==> src/rtl/branch_sequencer.sv <==
// branch_sequencer
//   Multi-cycle branch resolution controller. Latches a branch on start_i,
//   borrows the shared ALU through a req/gnt handshake to do the compare,
//   turns the ALU result into a taken flag and reports the next PC with a
//   single-cycle done_o pulse.
//
// Ports
//   clk_i, rst_i         clock, synchronous active-high reset
//   start_i              begin a branch (only honoured in IDLE)
//   func3_i              RV32I branch func3
//   rs1_i, rs2_i         compare operands
//   pc_i, imm_i          branch PC and sign-extended offset
//   alu_gnt_i            shared ALU granted; alu_result_i valid same cycle
//   alu_result_i         shared ALU result
//   alu_req_o            shared ALU request (high for the whole REQ phase)
//   alu_a_o, alu_b_o     latched operands, zero while not requesting
//   alu_op_o             00 SUB, 01 SLT, 10 SLTU
//   busy_o               not IDLE
//   done_o               one-cycle completion pulse
//   taken_o, next_pc_o   resolved branch, held until the next result
//   error_o              illegal func3 or grant timeout
module branch_sequencer #(
    parameter int GNT_TIMEOUT = 15
) (
    input  logic        clk_i,
    input  logic        rst_i,
    input  logic        start_i,
    input  logic [2:0]  func3_i,
    input  logic [31:0] rs1_i,
    input  logic [31:0] rs2_i,
    input  logic [31:0] pc_i,
    input  logic [31:0] imm_i,
    input  logic        alu_gnt_i,
    input  logic [31:0] alu_result_i,
    output logic        alu_req_o,
    output logic [31:0] alu_a_o,
    output logic [31:0] alu_b_o,
    output logic [1:0]  alu_op_o,
    output logic        busy_o,
    output logic        done_o,
    output logic        taken_o,
    output logic [31:0] next_pc_o,
    output logic        error_o
);

    localparam int CW = (GNT_TIMEOUT > 0) ? $clog2(GNT_TIMEOUT + 1) : 1;
    // Counter value seen during the last allowed ungranted REQ cycle.
    localparam logic [CW-1:0] TO_LAST = (GNT_TIMEOUT > 0) ? CW'(GNT_TIMEOUT - 1) : '0;

    typedef enum logic [1:0] {
        S_IDLE = 2'd0,
        S_REQ  = 2'd1,
        S_EVAL = 2'd2,
        S_DONE = 2'd3
    } state_e;

    state_e        state_q, state_d;
    logic [2:0]    func3_q, func3_d;
    logic [31:0]   rs1_q, rs1_d;
    logic [31:0]   rs2_q, rs2_d;
    logic [31:0]   pc_q, pc_d;
    logic [31:0]   imm_q, imm_d;
    logic [31:0]   res_q, res_d;
    logic [CW-1:0] cnt_q, cnt_d;
    logic          taken_q, taken_d;
    logic [31:0]   npc_q, npc_d;
    logic          error_q, error_d;

    logic          illegal_start;
    logic          zero;
    logic          take;
    logic [1:0]    op;

    assign illegal_start = (func3_i == 3'b010) || (func3_i == 3'b011);
    assign zero          = (res_q == 32'd0);
    // beq/bge/bgeu take on zero, bne/blt/bltu take on non-zero;
    // func3[0]^func3[2] is set exactly for the second group.
    assign take          = zero ^ (func3_q[0] ^ func3_q[2]);
    assign op            = func3_q[2] ? (func3_q[1] ? 2'b10 : 2'b01) : 2'b00;

    always_comb begin
        state_d = state_q;
        func3_d = func3_q;
        rs1_d   = rs1_q;
        rs2_d   = rs2_q;
        pc_d    = pc_q;
        imm_d   = imm_q;
        res_d   = res_q;
        cnt_d   = cnt_q;
        taken_d = taken_q;
        npc_d   = npc_q;
        error_d = error_q;
        case (state_q)
            S_IDLE: begin
                if (start_i) begin
                    func3_d = func3_i;
                    rs1_d   = rs1_i;
                    rs2_d   = rs2_i;
                    pc_d    = pc_i;
                    imm_d   = imm_i;
                    cnt_d   = '0;
                    if (illegal_start) begin
                        state_d = S_DONE;
                        error_d = 1'b1;
                        taken_d = 1'b0;
                        npc_d   = pc_i + 32'd4;
                    end else begin
                        state_d = S_REQ;
                    end
                end
            end
            S_REQ: begin
                if (alu_gnt_i) begin
                    // A grant in the last allowed cycle beats the timeout.
                    res_d   = alu_result_i;
                    state_d = S_EVAL;
                end else begin
                    if (cnt_q != '1) cnt_d = cnt_q + 1'b1;
                    if ((GNT_TIMEOUT != 0) && (cnt_q == TO_LAST)) begin
                        state_d = S_DONE;
                        error_d = 1'b1;
                        taken_d = 1'b0;
                        npc_d   = pc_q + 32'd4;
                    end
                end
            end
            S_EVAL: begin
                taken_d = take;
                error_d = 1'b0;
                npc_d   = take ? (pc_q + imm_q) : (pc_q + 32'd4);
                state_d = S_DONE;
            end
            S_DONE: begin
                state_d = S_IDLE;
            end
            default: state_d = S_IDLE;
        endcase
    end

    always_ff @(posedge clk_i) begin
        if (rst_i) begin
            state_q <= S_IDLE;
            func3_q <= '0;
            rs1_q   <= '0;
            rs2_q   <= '0;
            pc_q    <= '0;
            imm_q   <= '0;
            res_q   <= '0;
            cnt_q   <= '0;
            taken_q <= 1'b0;
            npc_q   <= '0;
            error_q <= 1'b0;
        end else begin
            state_q <= state_d;
            func3_q <= func3_d;
            rs1_q   <= rs1_d;
            rs2_q   <= rs2_d;
            pc_q    <= pc_d;
            imm_q   <= imm_d;
            res_q   <= res_d;
            cnt_q   <= cnt_d;
            taken_q <= taken_d;
            npc_q   <= npc_d;
            error_q <= error_d;
        end
    end

    assign alu_req_o = (state_q == S_REQ);
    assign alu_a_o   = alu_req_o ? rs1_q : 32'd0;
    assign alu_b_o   = alu_req_o ? rs2_q : 32'd0;
    assign alu_op_o  = alu_req_o ? op : 2'b00;
    assign busy_o    = (state_q != S_IDLE);
    assign done_o    = (state_q == S_DONE);
    assign taken_o   = taken_q;
    assign next_pc_o = npc_q;
    assign error_o   = error_q;

endmodule

==> config.mk <==
export PLATFORM = ihp-sg13g2
export DESIGN_NAME = branch_sequencer
export DESIGN_NICKNAME = d
export VERILOG_FILES = /design/src/rtl/branch_sequencer.sv
export SDC_FILE = /design/constraint.sdc
export NUM_CORES = 1
export LEC_CHECK = 0
export BUFFER_PORTS_ARGS = -buffer_cell sg13g2_buf_2
export CAP_MARGIN = 0
export CORE_MARGIN = 25
export CORE_UTILIZATION = 51
export CTS_CLUSTER_DIAMETER = 100
export DETAILED_ROUTE_END_ITERATION = 16
export PLACE_DENSITY = 0.8
export SLEW_MARGIN = 20
export SYNTH_ARGS = -nofsm -noshare
export SYNTH_HDL_FRONTEND = slang
export SYNTH_SLANG_ARGS = --single-unit
==> constraint.sdc <==
create_clock -name clk_i -period 2.4 [get_ports clk_i]
set_input_delay 0.24 -clock clk_i [delete_from_list [all_inputs] [get_ports clk_i]]
set_output_delay 0.24 -clock clk_i [all_outputs]
set_load 0.005 [all_outputs]
==> Word level (Yosys, flattened, before mapping) <==
Index checks and enable logic that the tools add are counted.
{ "totals": {"reg_bits": 203, "out_inout_bits": 103, "wordCells": 71} }
{ "classes": {"addsub": 4, "eq_ne": 13, "mux": 30, "bitwise": 2, "reduce_logical": 11} }
{ "ops": {"columns": ["operator", "count"], "rows": [
  ["2-to-1 mux 32 bit", 7],
  ["case mux 32 bit (3 select lines)", 1],
  ["adder 32 x 3 -> 32 bit, second input constant", 2],
  ["adder 32 bit", 1],
  ["logical NOT 32 bit", 1],
  ["2-to-1 mux 2 bit", 7],
  ["2-to-1 mux 4 bit", 3],
  ["2-to-1 mux 1 bit", 8],
  ["case mux 2 bit (4 select lines)", 1],
  ["case mux 4 bit (2 select lines)", 1],
  ["== test 3 x 2 -> 1 bit, second input constant", 2],
  ["!= test 2 bit, second input constant", 3],
  ["case mux 1 bit (3 select lines)", 2],
  ["AND reduction 2 bit", 3],
  ["AND reduction 5 bit", 1],
  ["adder 4 x 1 -> 4 bit, second input constant", 1],
  ["== test 2 bit, second input constant", 2],
  ["== test 4 bit, second input constant", 1],
  ["!= test 2 x 1 -> 1 bit, second input constant", 2],
  ["!= test 4 bit, second input constant", 1],
  ["AND reduction 4 bit", 1],
  ["nonzero test 2 bit", 2],
  ["!= test 3 x 2 -> 1 bit, second input constant", 1],
  ["nonzero test 3 bit", 1],
  ["other kinds (4)", 5]
]} }

==> Longest topological paths before layout <==
Gate-level depths: netlist of run 1.
{ "logic_depth": {"word_depth": 5, "mapped_depth": 20, "ltp_nobuf": 13} }

==> Least setup slack after synthesis of run 1 <==
Ideal clock, no wire load.
{ "synth_path": {"kind": "input -> register", "start": "input pc_i[2]", "end": "register npc_q[31] (netlist: next_pc_o[31])", "setup_ns": 0.119, "arrival_ns": 2.263, "t_required_ns": 2.281, "slack_ns": 0.018, "path_stages": 20, "cell_sequence": "buf_8 -> and4_1 -> and3_1 -> buf_2 -> and4_1 -> buf_2 -> and4_1 -> buf_2 -> and3_1 -> buf_2 -> and4_1 -> buf_8 -> and2_1 -> buf_4 -> nand4_1 -> xor2_1 -> nor2_2 -> nor4_2 -> nand2b_1 -> nand2_2"} }
{ "synth_via": {"elab_chain_len": 4} }
{ "synth_rtl": {"columns": ["element", "line", "rtl"], "rows": [
  ["start, declared", "31", "input logic [31:0] pc_i,"],
  ["adder 32 x 3 -> 32 bit", "106", "npc_d = pc_i + 32'd4;"],
  ["2-to-1 mux 32 bit", "102", "if (illegal_start) begin"],
  ["2-to-1 mux 32 bit", "95", "if (start_i) begin"],
  ["case mux 32 bit (3 select lines)", "93", "case (state_q)"],
  ["end signal, assigned", "163", "npc_q <= npc_d;"],
  ["end, declared", "66", "logic [31:0] npc_q, npc_d;"]
]} }
No other way between the ends. The select of a mux whose other input is x is not followed.
A chain may end at the register's enable or synchronous reset.

==> Worst setup path after layout of run 1 <==
{ "layout_path": {"start": "register imm_q[12]", "end": "register npc_q[30] (netlist: next_pc_o[30])"} }
{ "layout_via": {"elab_chain_len": 3} }
{ "layout_rtl": {"columns": ["element", "line", "rtl"], "rows": [
  ["start, declared", "62", "logic [31:0] imm_q, imm_d;"],
  ["start signal, assigned", "159", "imm_q <= imm_d;"],
  ["adder 32 bit", "130", "npc_d = take ? (pc_q + imm_q) : (pc_q + 32'd4);"],
  ["2-to-1 mux 32 bit", "130", null],
  ["case mux 32 bit (3 select lines)", "93", null]
]} }
No other way between the ends.

==> results of run 1 <==
## metal layers
metal,vias to the layer above,track usage [%]
Metal1,6294,-
Metal2,5473,25.0
Metal3,313,17.4
Metal4,2,0.214
Metal5,-,0
## Yosys cell counts (5+ instances only)
cell               n  share of area, %
sg13g2_a21oi_1   229               9.2
sg13g2_and3_1     16              0.90
sg13g2_buf_4      12              0.77
sg13g2_xor2_1     32               2.1
sg13g2_nor4_1     12              0.58
sg13g2_a221oi_1   28               1.8
sg13g2_xnor2_1    59               3.8
sg13g2_buf_2      23              0.92
sg13g2_buf_1     104               3.3
sg13g2_nor3_1     28               1.1
sg13g2_nand2b_1   10              0.40
sg13g2_inv_1      30              0.72
sg13g2_and4_1     10              0.64
sg13g2_o21ai_1    71               2.9
sg13g2_or2_1      14              0.56
sg13g2_a22oi_1    26               1.2
sg13g2_mux2_1      5              0.40
sg13g2_and2_1     84               3.4
sg13g2_dfrbpq_1  203                44
sg13g2_a21o_1     11              0.62
sg13g2_nand3_1    25               1.0
sg13g2_nand4_1    12              0.58
sg13g2_buf_8      11               1.1
sg13g2_nand2_1   417                13
sg13g2_nor2b_1    11              0.44
sg13g2_nor2_1     81               2.6
## layout by cell type, fill, tap and decap left out, types with 12 or more instances in the layout
cell	instances
sg13g2_xnor2_1	59
sg13g2_a22oi_1	26
sg13g2_and2_1	84
sg13g2_inv_1	30
sg13g2_or2_1	14
sg13g2_a21oi_1	229
sg13g2_nor2_1	81
sg13g2_and3_1	16
sg13g2_xor2_1	32
sg13g2_o21ai_1	71
sg13g2_buf_1	166
sg13g2_nand4_1	12
sg13g2_tiehi	203
sg13g2_nand2_1	417
sg13g2_nand3_1	25
sg13g2_buf_2	276
sg13g2_buf_16	29
sg13g2_dfrbpq_1	202
sg13g2_nor3_1	26
sg13g2_a221oi_1	28
## report_power, final
group | switching [mW] | internal, mW
sequential | 0.138 | 4.92
combinational | 0.769 | 0.487
clock | 1.02 | 1.90
total | 1.92 | 7.30
## logic make-up after synthesis
| group | Yosys count |
|---|---|
| other | 1 |
| multiplexers | 7 |
| AND/OR/NAND/NOR | 737 |
| flip-flops | 203 |
| XOR/XNOR | 91 |
| AO/OA/AOI/OAI | 365 |
| buffers and inverters | 181 |
## final cells by class
| cell class | count | share of cell area (%) |
|---|---|---|
| multi-input combinational | 1200 | 39.7 |
| sequential | 203 | 35.7 |
| timing repair buffer | 446 | 13.6 |
| tie | 203 | 5.29 |
| clock buffer | 34 | 5.15 |
| inverter | 30 | 0.586 |
## registers in the layout, summed over array words and instances (netlist names)
signal / flops
rs1_q: 32
error_o: 1
pc_q: 32
state_q: 2
cnt_q: 4
taken_o: 1
func3_q: 3
next_pc_o: 32
res_q: 32
imm_q: 32
rs2_q: 32
## worst max-delay path by stage
stage	end	slack, ps	cells after the start
floorplan	next_pc_o[31]	20	20
global placement	next_pc_o[31]	90	14
detailed placement	next_pc_o[30]	50	13
CTS	next_pc_o[29]	20	13
global route	next_pc_o[29]	-40	14
finish	next_pc_o[30]	100	15
## worst max-delay path, cell delays in order (launching register included)
cell,delay [ps]
sg13g2_dfrbpq_1,240
sg13g2_xnor2_1,140
sg13g2_nor3_2,150
sg13g2_nand2_1,80
sg13g2_o21ai_1,170
sg13g2_a221oi_1,120
sg13g2_buf_2,130
sg13g2_nand3_1,100
sg13g2_nand4_1,180
sg13g2_buf_1,120
sg13g2_a21o_1,180
sg13g2_and4_1,110
sg13g2_nor4_2,170
sg13g2_nor3_1,100
sg13g2_nor4_2,100
sg13g2_a21oi_1,80
## through the flow
| stage | worst slack (ps) | std cells | power, mW |
|---|---|---|---|
| floorplan | 18.4 | 1787 | 5.83 |
| detailed placement | 51.3 | 2072 | 6.33 |
| global placement | 92.8 | 2072 | 6.29 |
| finish | 97.8 | 2116 | 9.22 |
| global route | -39.8 | 2116 | 9.54 |
| CTS | 22.5 | 2106 | 9.23 |
## repair_timing
item	in CTS	in global routing
setup buffers	0	10
gates resized for setup	0	5
setup endpoints to repair	0	8
==> impl_metrics.sql, run 1 <==
INSERT INTO impl_metrics (metric_group, metric, value, unit) VALUES
('power', 'p_leak', '1130', 'nW'),
('grt', 'grt_antenna_before_repair', '0', ''),
('setup_path', 'crit-reg2reg-capture', 'next_pc_o[30]', ''),
('sta', 'max-slew-margin-rel', '82.9', '%'),
('clock_tree', 'tritoncts.num_buffers', '31', ''),
('sta', 'final_min_period_over_clock_period', '95.9', '%'),
('clock_tree', 'holdBufCountCts', '0', ''),
('power', 'ir_drop', '23.9', 'mV'),
('route', 'route.top_layer_used', 'Metal5', ''),
('clock_tree', 'worstSkewPairLatency', '310', 'ps'),
('finish', 'postLayoutCoreUtil', '63.9', '%'),
('clock_tree', 'clock_sinks', '203', ''),
('clock_tree', 'cts_tree', 'done', ''),
('sta', 'final.hold.worst_slack', '106', 'ps'),
('place', 'port_buffers', '269', ''),
('sta', 'worst_skew', '9.09', 'ps'),
('route', 'antenna_violating_nets_post_route', '0', ''),
('die', 'die_ar', '0.0678', 'mm²'),
('sta', 'grt_setup_unrepaired', 'yes', ''),
('finish', 'num_antenna_cells', '0', ''),
('route', 'route.final.wire_length', '55800', 'µm'),
('die', 'ios', '270', ''),
('setup_path', 'required', '2580', 'ps'),
('grt', 'global_route.usage.total', '10.5', '%'),
('place', 'detailed_place.area', '0.0263', 'mm²'),
('sta', 'report.final.setup_viol', '0', ''),
('hold_path', 'hold_path_end', 'imm_q[9]', ''),
('finish', 'fin_area', '0.0278', 'mm²'),
('route', 'dr.first_iter.drc_count', '879', ''),
('run_status', 'run_status', 'finished clean', ''),
('setup_path', 'startpoint_type', 'register', ''),
('setup_path', 'r2r_slack', '100', 'ps'),
('clock_tree', 'clk_pin_slew', '30', 'ps'),
('finish', 'syn2layout_area_growth', '23.3', '%'),
('sta', 'setup-tns-final', '0', 'ps'),
('logic_synthesis', 'synthDistinctLibCells', '36', ''),
('grt', 'grt_pass1_vias', '12200', ''),
('setup_path', 'critPathArrivalTime', '2480', 'ps'),
('hold_path', 'timing.hold.worst_path_depth', '3', ''),
('hold_path', 'worst_hold_startpoint', 'imm_i[9]', ''),
('setup_path', 'crit_fanout', '5', ''),
('setup_path', 'critPathKind', 'reg -> reg', ''),
('sta', 'finalCriticalPeriod', '2300', 'ps'),
('setup_path', 'crit_path_end_kind', 'register', ''),
('die', 'die-width', '260', 'µm'),
('sta', 'timing_worst_slew_pin_value', '430', 'ps'),
('logic_synthesis', 'synth_comb_area_leader', 'simple AND/OR/NAND/NOR gates', ''),
('flow_run', 'cap_violations', '0', ''),
('finish', 'share_of_post_route_cells_with_drive_strength_above_1', '15.6', '%'),
('route', 'metal3WireLength', '25700', 'µm'),
('logic_synthesis', 'ys_ff_latch', '203', ''),
('logic_synthesis', 'synthMuxAreaShare', '0.578', '%'),
('sta', 'endpoints_failing_hold', '0', ''),
('logic_synthesis', 'syn_inst', '1585', ''),
('logic_synthesis', 'synth-xor-area-share', '5.85', '%'),
('setup_path', 'regToRegStartpoint', 'imm_q[12]', ''),
('die', 'tap_cells', '0', ''),
('grt', 'globalRouteOverflowTotal', '0', ''),
('setup_path', 'reg2regPathDepth', '15', ''),
('route', 'average_wire_per_cell_in_the_routed_design', '26.4', 'µm'),
('place', 'dpl.hpwl', '45900', 'µm'),
('logic_synthesis', 'synth-main-ff-cell', 'sg13g2_dfrbpq_1', ''),
('grt', 'grt_first_pass_wirelength', '84200', 'µm'),
('route', 'wl_metal4', '2050', 'µm'),
('finish', 'register_area', '0.00995', 'mm²'),
('finish', 'num-fill-cells', '2276', ''),
('logic_synthesis', 'total_standard_cell_area_after_synthesis', '0.0226', 'mm²'),
('sta', 'fanout_violations', '0', ''),
('setup_path', 'crit_start', 'imm_q[12]', ''),
('die', 'floorplan.die.height', '260', 'µm'),
('finish', 'multi_input_comb_area', '0.0111', 'mm²');
Power figures use the tool's default switching activity.
==> run 2, diff against run 1 <==
--- a/config.mk
+++ b/config.mk
@@ -8,7 +8,7 @@
 export BUFFER_PORTS_ARGS = -buffer_cell sg13g2_buf_2
 export CAP_MARGIN = 0
 export CORE_MARGIN = 25
-export CORE_UTILIZATION = 51
+export CORE_UTILIZATION = 57
 export CTS_CLUSTER_DIAMETER = 100
 export DETAILED_ROUTE_END_ITERATION = 16
 export PLACE_DENSITY = 0.8
==> constraint.sdc (replaced) <==
create_clock -name clk_i -period 2.6 [get_ports clk_i]
set_input_delay 0.26 -clock clk_i [delete_from_list [all_inputs] [get_ports clk_i]]
set_output_delay 0.26 -clock clk_i [all_outputs]
set_load 0.005 [all_outputs]
==> impl_metrics.sql, run 2 (same netlist as run 1, synthesis figures left out) <==
INSERT INTO impl_metrics (metric_group, metric, value, unit) VALUES
('sta', 'worst_skew', '13.6', 'ps'),
('clock_tree', 'worstSkewPairLatency', '310', 'ps'),
('sta', 'fmax', '0.418', 'GHz'),
('power', 'power-per-cell-area', '308', 'mW/mm²'),
('die', 'die_ar', '0.0620', 'mm²'),
('clock_tree', 'cts_repair_resize_count', '0', ''),
('route', 'post_drt_via_cell_ratio', '5.79', ''),
('finish', 'commonest_non_fill_non_tap_cell_in_the_layout', 'sg13g2_nand2_1', ''),
('finish', 'syn2layout_area_growth', '22.0', '%'),
('route', 'first_drt_pass_iteration_count', '5', ''),
('clock_tree', 'holdBufCountCts', '0', ''),
('route', 'average_wire_per_cell_in_the_routed_design', '26.4', 'µm'),
('setup_path', 'required', '2780', 'ps'),
('place', 'finalWeightedCongestion', '0.594', ''),
('setup_path', 'crit_fanout', '6', ''),
('die', 'floorplan.die.height', '249', 'µm'),
('grt', 'grt_first_pass_wirelength', '83000', 'µm'),
('finish', 'finalNonFillerCells', '2085', ''),
('setup_path', 'critPathKind', 'reg -> reg', ''),
('sta', 'timing.final.max_slew_violations', '0', ''),
('die', 'tap_cells', '0', ''),
('power', 'p_leak', '853', 'nW'),
('power', 'p_seq_share', '55.0', '%'),
('sta', 'max-slew-margin-rel', '83.5', '%'),
('power', 'ir_drop', '11.7', 'mV'),
('clock_tree', 'tritoncts.num_buffers', '31', ''),
('route', 'route.final.wire_length', '55000', 'µm'),
('clock_tree', 'clk_pin_slew', '30', 'ps'),
('grt', 'grt_start_max_net_pins', '9', ''),
('flow_run', 'cap_violations', '0', ''),
('power', 'power.share.switching', '20.7', '%'),
('sta', 'timing_worst_slew_pin_value', '413', 'ps'),
('sta', 'setup-tns-final', '0', 'ps'),
('route', 'antenna_violating_nets_post_route', '0', ''),
('place', 'port_buffers', '269', ''),
('finish', 'num_antenna_cells', '0', ''),
('die', 'row_count', '52', ''),
('die', 'starting_utilization_of_the_core_area', '58.0', '%'),
('grt', 'globalRouteOverflowTotal', '0', ''),
('setup_path', 'crit_path_end_kind', 'register', ''),
('finish', 'register_area', '0.00994', 'mm²'),
('place', 'place_inst', '2046', ''),
('finish', 'num-fill-cells', '1931', ''),
('setup_path', 'critPathArrivalTime', '2570', 'ps'),
('route', 'metal3WireLength', '24800', 'µm'),
('hold_path', 'hold_class', 'in -> reg', ''),
('power', 'p_int', '6.72', 'mW'),
('route', 'drc', '0', ''),
('clock_tree', 'cts-root-to-sink-buffers', '3', ''),
('die', 'ios', '270', ''),
('sta', 'grt_setup_unrepaired', 'no', ''),
('clock_tree', 'cts.root.buffer_cell', 'sg13g2_buf_8', ''),
('finish', 'share_of_post_route_cells_with_drive_strength_above_1', '15.3', '%'),
('finish', 'final_cell_mix', 'sg13g2_nand2_1, sg13g2_buf_2, sg13g2_a21oi_1', ''),
('grt', 'grt_antenna_before_repair', '0', ''),
('run_status', 'run_status', 'finished clean', ''),
('finish', 'multi_input_comb_area', '0.0110', 'mm²'),
('sta', 'finalCriticalPeriod', '2390', 'ps'),
('power', 'power.combinational.fraction', '13.3', '%'),
('clock_tree', 'htree_num_levels', '2', ''),
('clock_tree', 'cts_tree', 'done', ''),
('grt', 'grt_pass1_vias', '11900', ''),
('sta', 'fanout_violations', '0', ''),
('grt', 'global_route.usage.total', '11.4', '%'),
('route', 'detail_route.wirelength.metal2', '27800', 'µm'),
('sta', 'endpoints_failing_hold', '0', ''),
('sta', 'final_min_period_over_clock_period', '91.9', '%'),
('finish', 'final_net_count', '2251', ''),
('clock_tree', 'post_cts.repair.setup_buffers', '0', ''),
('power', 'power.switching', '1.76', 'mW'),
('route', 'vias', '12100', ''),
('place', 'dpl.hpwl', '45300', 'µm'),
('clock_tree', 'clock_sinks', '203', ''),
('route', 'dr.first_iter.drc_count', '797', ''),
('die', 'core_area', '0.0390', 'mm²'),
('setup_path', 'startpoint_type', 'register', ''),
('power', 'clk_network_pwr_share', '31.7', '%'),
('die', 'die-width', '249', 'µm'),
('sta', 'report.final.setup_viol', '0', ''),
('route', 'wl_metal4', '2320', 'µm');
## run 2: metal layers
layer   global-route usage (%)  vias to the layer above  part of all wire [%]
Metal5                       0                        -                 0.094
Metal4                   0.238                        8                   4.2
Metal3                    18.5                      373                    45
Metal2                    27.9                     5470                    51
Metal1                       -                     6227                     -
## run 2: final timing paths
path	startpoint	end	slack, ps	cells after the start
setup / recovery	pc_q[4]	next_pc_o[30]	210	14
hold / removal	imm_i[9]	imm_q[9]	130	3
setup reg to reg	pc_q[4]	next_pc_o[30]	210	14
hold reg to reg	rs2_q[8]	rs2_q[8]	290	2
## run 2: layout make-up
cell class / count / area share, %
tie cells: 203 / 5.35
flip-flops and latches: 203 / 36.1
clock buffers: 34 / 5.20
repair buffers: 415 / 12.7
multi-input cells: 1200 / 40.0
inverters: 30 / 0.593
## run 2: worst max-delay path, stage by stage, from the launching register on
cell and delay [ps]:
sg13g2_dfrbpq_1 210, sg13g2_buf_1 150, sg13g2_nand2_1 80, sg13g2_a21o_1 120, sg13g2_a21o_1 150, sg13g2_nor3_1 190
sg13g2_o21ai_1 230, sg13g2_nand3_1 150, sg13g2_nand4_1 180, sg13g2_a21o_1 170, sg13g2_and4_1 90, sg13g2_nor4_1 240
sg13g2_nand3_1 130, sg13g2_and3_1 110, sg13g2_a21oi_1 70
## run 2: stage by stage
stage / hold slack [ps] / area [µm²] / setup slack (ps) / utilization [%] / total power, mW
after global routing: 85.8 / 27600 / 49.3 / 70.7 / 8.76
after CTS: 101 / 27500 / 177 / 70.6 / 8.49
after global placement: 285 / 26100 / 107 / 66.9 / 5.77
after floorplan: 276 / 24100 / 198 / - / 5.38
after detailed placement: 289 / 26100 / 76.2 / 66.9 / 5.81
final: 126 / 27600 / 210 / 70.7 / 8.48
## run 2: power groups by stage
stage / Sequential (mW) / Clock, mW / Combinational, mW
after floorplan: 4.63 / 0 / 0.751
after global placement: 4.69 / 0 / 1.08
after detailed placement: 4.70 / 0 / 1.11
after CTS: 4.67 / 2.71 / 1.12
after global routing: 4.69 / 2.82 / 1.26
final: 4.66 / 2.69 / 1.13
==> run 3, diff against run 2 <==
--- a/config.mk
+++ b/config.mk
@@ -5,11 +5,11 @@
 export SDC_FILE = /design/constraint.sdc
 export NUM_CORES = 1
 export LEC_CHECK = 0
+export ABC_AREA = 1
 export BUFFER_PORTS_ARGS = -buffer_cell sg13g2_buf_2
 export CAP_MARGIN = 0
 export CORE_MARGIN = 25
-export CORE_UTILIZATION = 57
-export CTS_CLUSTER_DIAMETER = 100
+export CORE_UTILIZATION = 56
 export DETAILED_ROUTE_END_ITERATION = 16
 export PLACE_DENSITY = 0.8
 export SLEW_MARGIN = 20
==> impl_metrics.sql, run 3 <==
INSERT INTO impl_metrics (metric_group, metric, value, unit) VALUES
('run_status', 'run_status', 'complete, but fails checks', ''),
('run_status', 'failed_checks', 'setup timing', ''),
('logic_synthesis', 'synth-compound-area-share', '21.8', '%'),
('die', 'tap_cells', '0', ''),
('route', 'dr.first_iter.drc_count', '827', ''),
('finish', 'final_net_count', '2408', ''),
('grt', 'grt_antenna_before_repair', '0', ''),
('grt', 'global_route.usage.total', '11.6', '%'),
('finish', 'syn2layout_area_growth', '32.5', '%'),
('power', 'power-per-cell-area', '317', 'mW/mm²'),
('clock_tree', 'clk_pin_slew', '30', 'ps'),
('clock_tree', 'clock_sinks', '203', ''),
('logic_synthesis', 'ys_ff_latch', '203', ''),
('setup_path', 'r2r_slack', '-500', 'ps'),
('place', 'dpl_worst_slack', '-249', 'ps'),
('setup_path', 'critPathArrivalTime', '3280', 'ps'),
('die', 'die_ar', '0.0591', 'mm²'),
('route', 'drc', '0', ''),
('die', 'starting_utilization_of_the_core_area', '57.4', '%'),
('place', 'finalWeightedCongestion', '0.612', ''),
('logic_synthesis', 'synth-main-ff-cell', 'sg13g2_dfrbpq_1', ''),
('route', 'average_wire_per_cell_in_the_routed_design', '23.8', 'µm'),
('clock_tree', 'worstSkewPairLatency', '300', 'ps'),
('logic_synthesis', 'synth-xor-area-share', '1.11', '%'),
('sta', 'setup-tns-final', '-1920', 'ps'),
('clock_tree', 'holdBufCountCts', '0', ''),
('route', 'detail_route.wirelength.metal2', '26700', 'µm'),
('setup_path', 'cpPeakStageDelay', '190', 'ps'),
('sta', 'final_min_period_over_clock_period', '119', '%'),
('sta', 'endpoints_failing_hold', '0', ''),
('sta', 'report.final.setup_viol', '7', ''),
('sta', 'timing_worst_slew_pin_value', '431', 'ps'),
('sta', 'worst_case_setup_margin_in_the_final_layout', '-503', 'ps'),
('power', 'ir_drop', '7.54', 'mV'),
('die', 'row_count', '50', ''),
('clock_tree', 'tritoncts.num_buffers', '31', ''),
('logic_synthesis', 'syn_inst', '1553', ''),
('flow_run', 'cap_violations', '0', ''),
('setup_path', 'regToRegStartpoint', 'pc_q[2]', ''),
('place', 'place_inst', '2132', ''),
('route', 'route.top_layer_used', 'Metal4', ''),
('logic_synthesis', 'cell_with_the_most_instances_after_synthesis', 'sg13g2_inv_1', ''),
('die', 'core_area', '0.0364', 'mm²'),
('clock_tree', 'cts-root-to-sink-buffers', '3', ''),
('die', 'floorplan.die.height', '243', 'µm'),
('logic_synthesis', 'synthDistinctLibCells', '30', ''),
('sta', 'timing.final.max_slew_violations', '0', ''),
('setup_path', 'crit_path_end_kind', 'register', ''),
('grt', 'globalRouteOverflowTotal', '0', ''),
('sta', 'grt_setup_unrepaired', 'yes', ''),
('grt', 'grt_pass1_vias', '12200', ''),
('sta', 'fmax', '0.322', 'GHz'),
('place', 'port_buffers', '269', ''),
('logic_synthesis', 'synth.area.top_cells', 'sg13g2_dfrbpq_1, sg13g2_a21oi_1, sg13g2_o21ai_1', ''),
('logic_synthesis', 'ys_seq_area_share', '47.7', '%'),
('logic_synthesis', 'post_synth_and_or_nand_nor_area_fraction', '18.9', '%'),
('clock_tree', 'htree_num_levels', '2', ''),
('finish', 'num_antenna_cells', '0', ''),
('grt', 'grt_first_pass_wirelength', '80600', 'µm'),
('grt', 'grt_start_max_net_pins', '9', ''),
('finish', 'final_cell_mix', 'sg13g2_buf_2, sg13g2_inv_1, sg13g2_buf_1', ''),
('sta', 'worst_skew', '9.58', 'ps'),
('setup_path', 'worst_path_slowest_cell', 'sg13g2_dfrbpq_2', ''),
('setup_path', 'crit_fanout', '3', ''),
('setup_path', 'cpMostUsedCell', 'sg13g2_buf_1', ''),
('setup_path', 'startpoint_type', 'register', ''),
('hold_path', 'worst_hold_startpoint', 'imm_i[14]', ''),
('power', 'p_leak', '705', 'nW'),
('finish', 'commonest_non_fill_non_tap_cell_in_the_layout', 'sg13g2_buf_2', ''),
('logic_synthesis', 'synthesis.area_per_instance', '13.4', 'µm²'),
('setup_path', 'crit_start', 'pc_q[2]', ''),
('place', 'dpl.hpwl', '41800', 'µm'),
('hold_path', 'hold_class', 'in -> reg', ''),
('logic_synthesis', 'synth.top_cell.area_share', '47.7', '%'),
('finish', 'share_of_post_route_cells_with_drive_strength_above_1', '17.6', '%'),
('finish', 'finalNonFillerCells', '2242', ''),
('die', 'ios', '270', ''),
('setup_path', 'critPathKind', 'reg -> reg', ''),
('logic_synthesis', 'total_standard_cell_area_after_synthesis', '0.0209', 'mm²'),
('sta', 'fanout_violations', '0', ''),
('route', 'post_drt_via_cell_ratio', '5.48', ''),
('route', 'metal3WireLength', '23000', 'µm'),
('clock_tree', 'cts_tree', 'done', ''),
('logic_synthesis', 'ys_warn_count', '1', ''),
('route', 'wl_metal4', '3510', 'µm'),
('die', 'die-width', '243', 'µm'),
('route', 'route.final.wire_length', '53300', 'µm'),
('route', 'first_drt_pass_iteration_count', '5', ''),
('route', 'antenna_violating_nets_post_route', '0', ''),
('logic_synthesis', 'synth_common_cells', 'sg13g2_inv_1, sg13g2_a21oi_1, sg13g2_o21ai_1', ''),
('logic_synthesis', 'yosys_top_cell_by_area', 'sg13g2_dfrbpq_1', ''),
('sta', 'finalCriticalPeriod', '3100', 'ps'),
('setup_path', 'required', '2780', 'ps'),
('setup_path', 'crit_family', 'buffers and inverters', ''),
('route', 'vias', '12300', ''),
('logic_synthesis', 'synth_comb_area_leader', 'compound AO/OA/AOI/OAI gates', ''),
('setup_path', 'cp.buffers_inverters', '23', ''),
('clock_tree', 'cts.root.buffer_cell', 'sg13g2_buf_8', ''),
('sta', 'max-slew-margin-rel', '82.8', '%'),
('logic_synthesis', 'synthMuxAreaShare', '0', '%');
run 3: cell types whose count changed after synthesis, moves of 22 or more:
cell / previous run / this run
sg13g2_nand2_1: 417 / 156
sg13g2_inv_1: 30 / 267
sg13g2_o21ai_1: 71 / 223
sg13g2_and2_1: 84 / 1
sg13g2_nor2_1: 81 / 161
sg13g2_xnor2_1: 59 / 13
sg13g2_xor2_1: 32 / 3
sg13g2_nor2_2: 4 / 27
sg13g2_buf_1: 104 / 82
sg13g2_buf_2: 23 / 1
run 3: metal layers:
metal | global-route usage [%] | vias to the layer above
Metal1 | - | 6347
Metal3 | 18.1 | 496
Metal4 | 1.18 | 0
Metal5 | 0 | -
Metal2 | 28.5 | 5443
run 3: worst paths after layout:
kind,endpoint,cells after the start
setup / recovery,next_pc_o[14],37
hold / removal,imm_q[14],3
setup reg to reg,next_pc_o[14],37
hold reg to reg,rs2_q[3],2
run 3: through the flow:
stage                     total power [mW]  hold slack, ps  util [%]  instance area (µm²)
after global routing                  9.06            92.4      76.0                27600
after floorplan                       5.55             269         -                22300
after CTS                             8.74            96.9      76.0                27700
final                                 8.75             120      76.0                27600
after global placement                6.02             278      70.2                25600
after detailed placement              6.07             284      70.2                25600
run 3: where the power goes:
group / switching [mW] / internal (mW)
Combinational: 0.828 / 0.467
Sequential: 0.121 / 4.67
Clock: 0.915 / 1.75
Total: 1.86 / 6.89
run 3: cell families after synthesis:
logic type	count (synthesis)
xor+xnor	16
compound gates	491
other cells	1
simple gates	477
buf+inv	365
flops	203
run 3: cell type report:
type,instances,area [µm²]
clock buffers,34,1430
fillers,1707,8730
inverters,281,1560
multi-input cells,984,8800
flip-flops and latches,203,9950
tie cells,203,1470
repair buffers,537,4430
run 3: worst reg2reg max path, delay by kind of cell, from the launching register on:
kind	cells	stage delay (ps)
buf+inv	23	1580
compound gates	2	120
flops	1	190
simple gates	12	1100
run 3: timing repair:
action,4_1_cts,5_1_grt
setup buffers,87,32
pin swaps,18,20
gates cloned,0,0
setup endpoints to repair,4,14
resized for setup,9,18
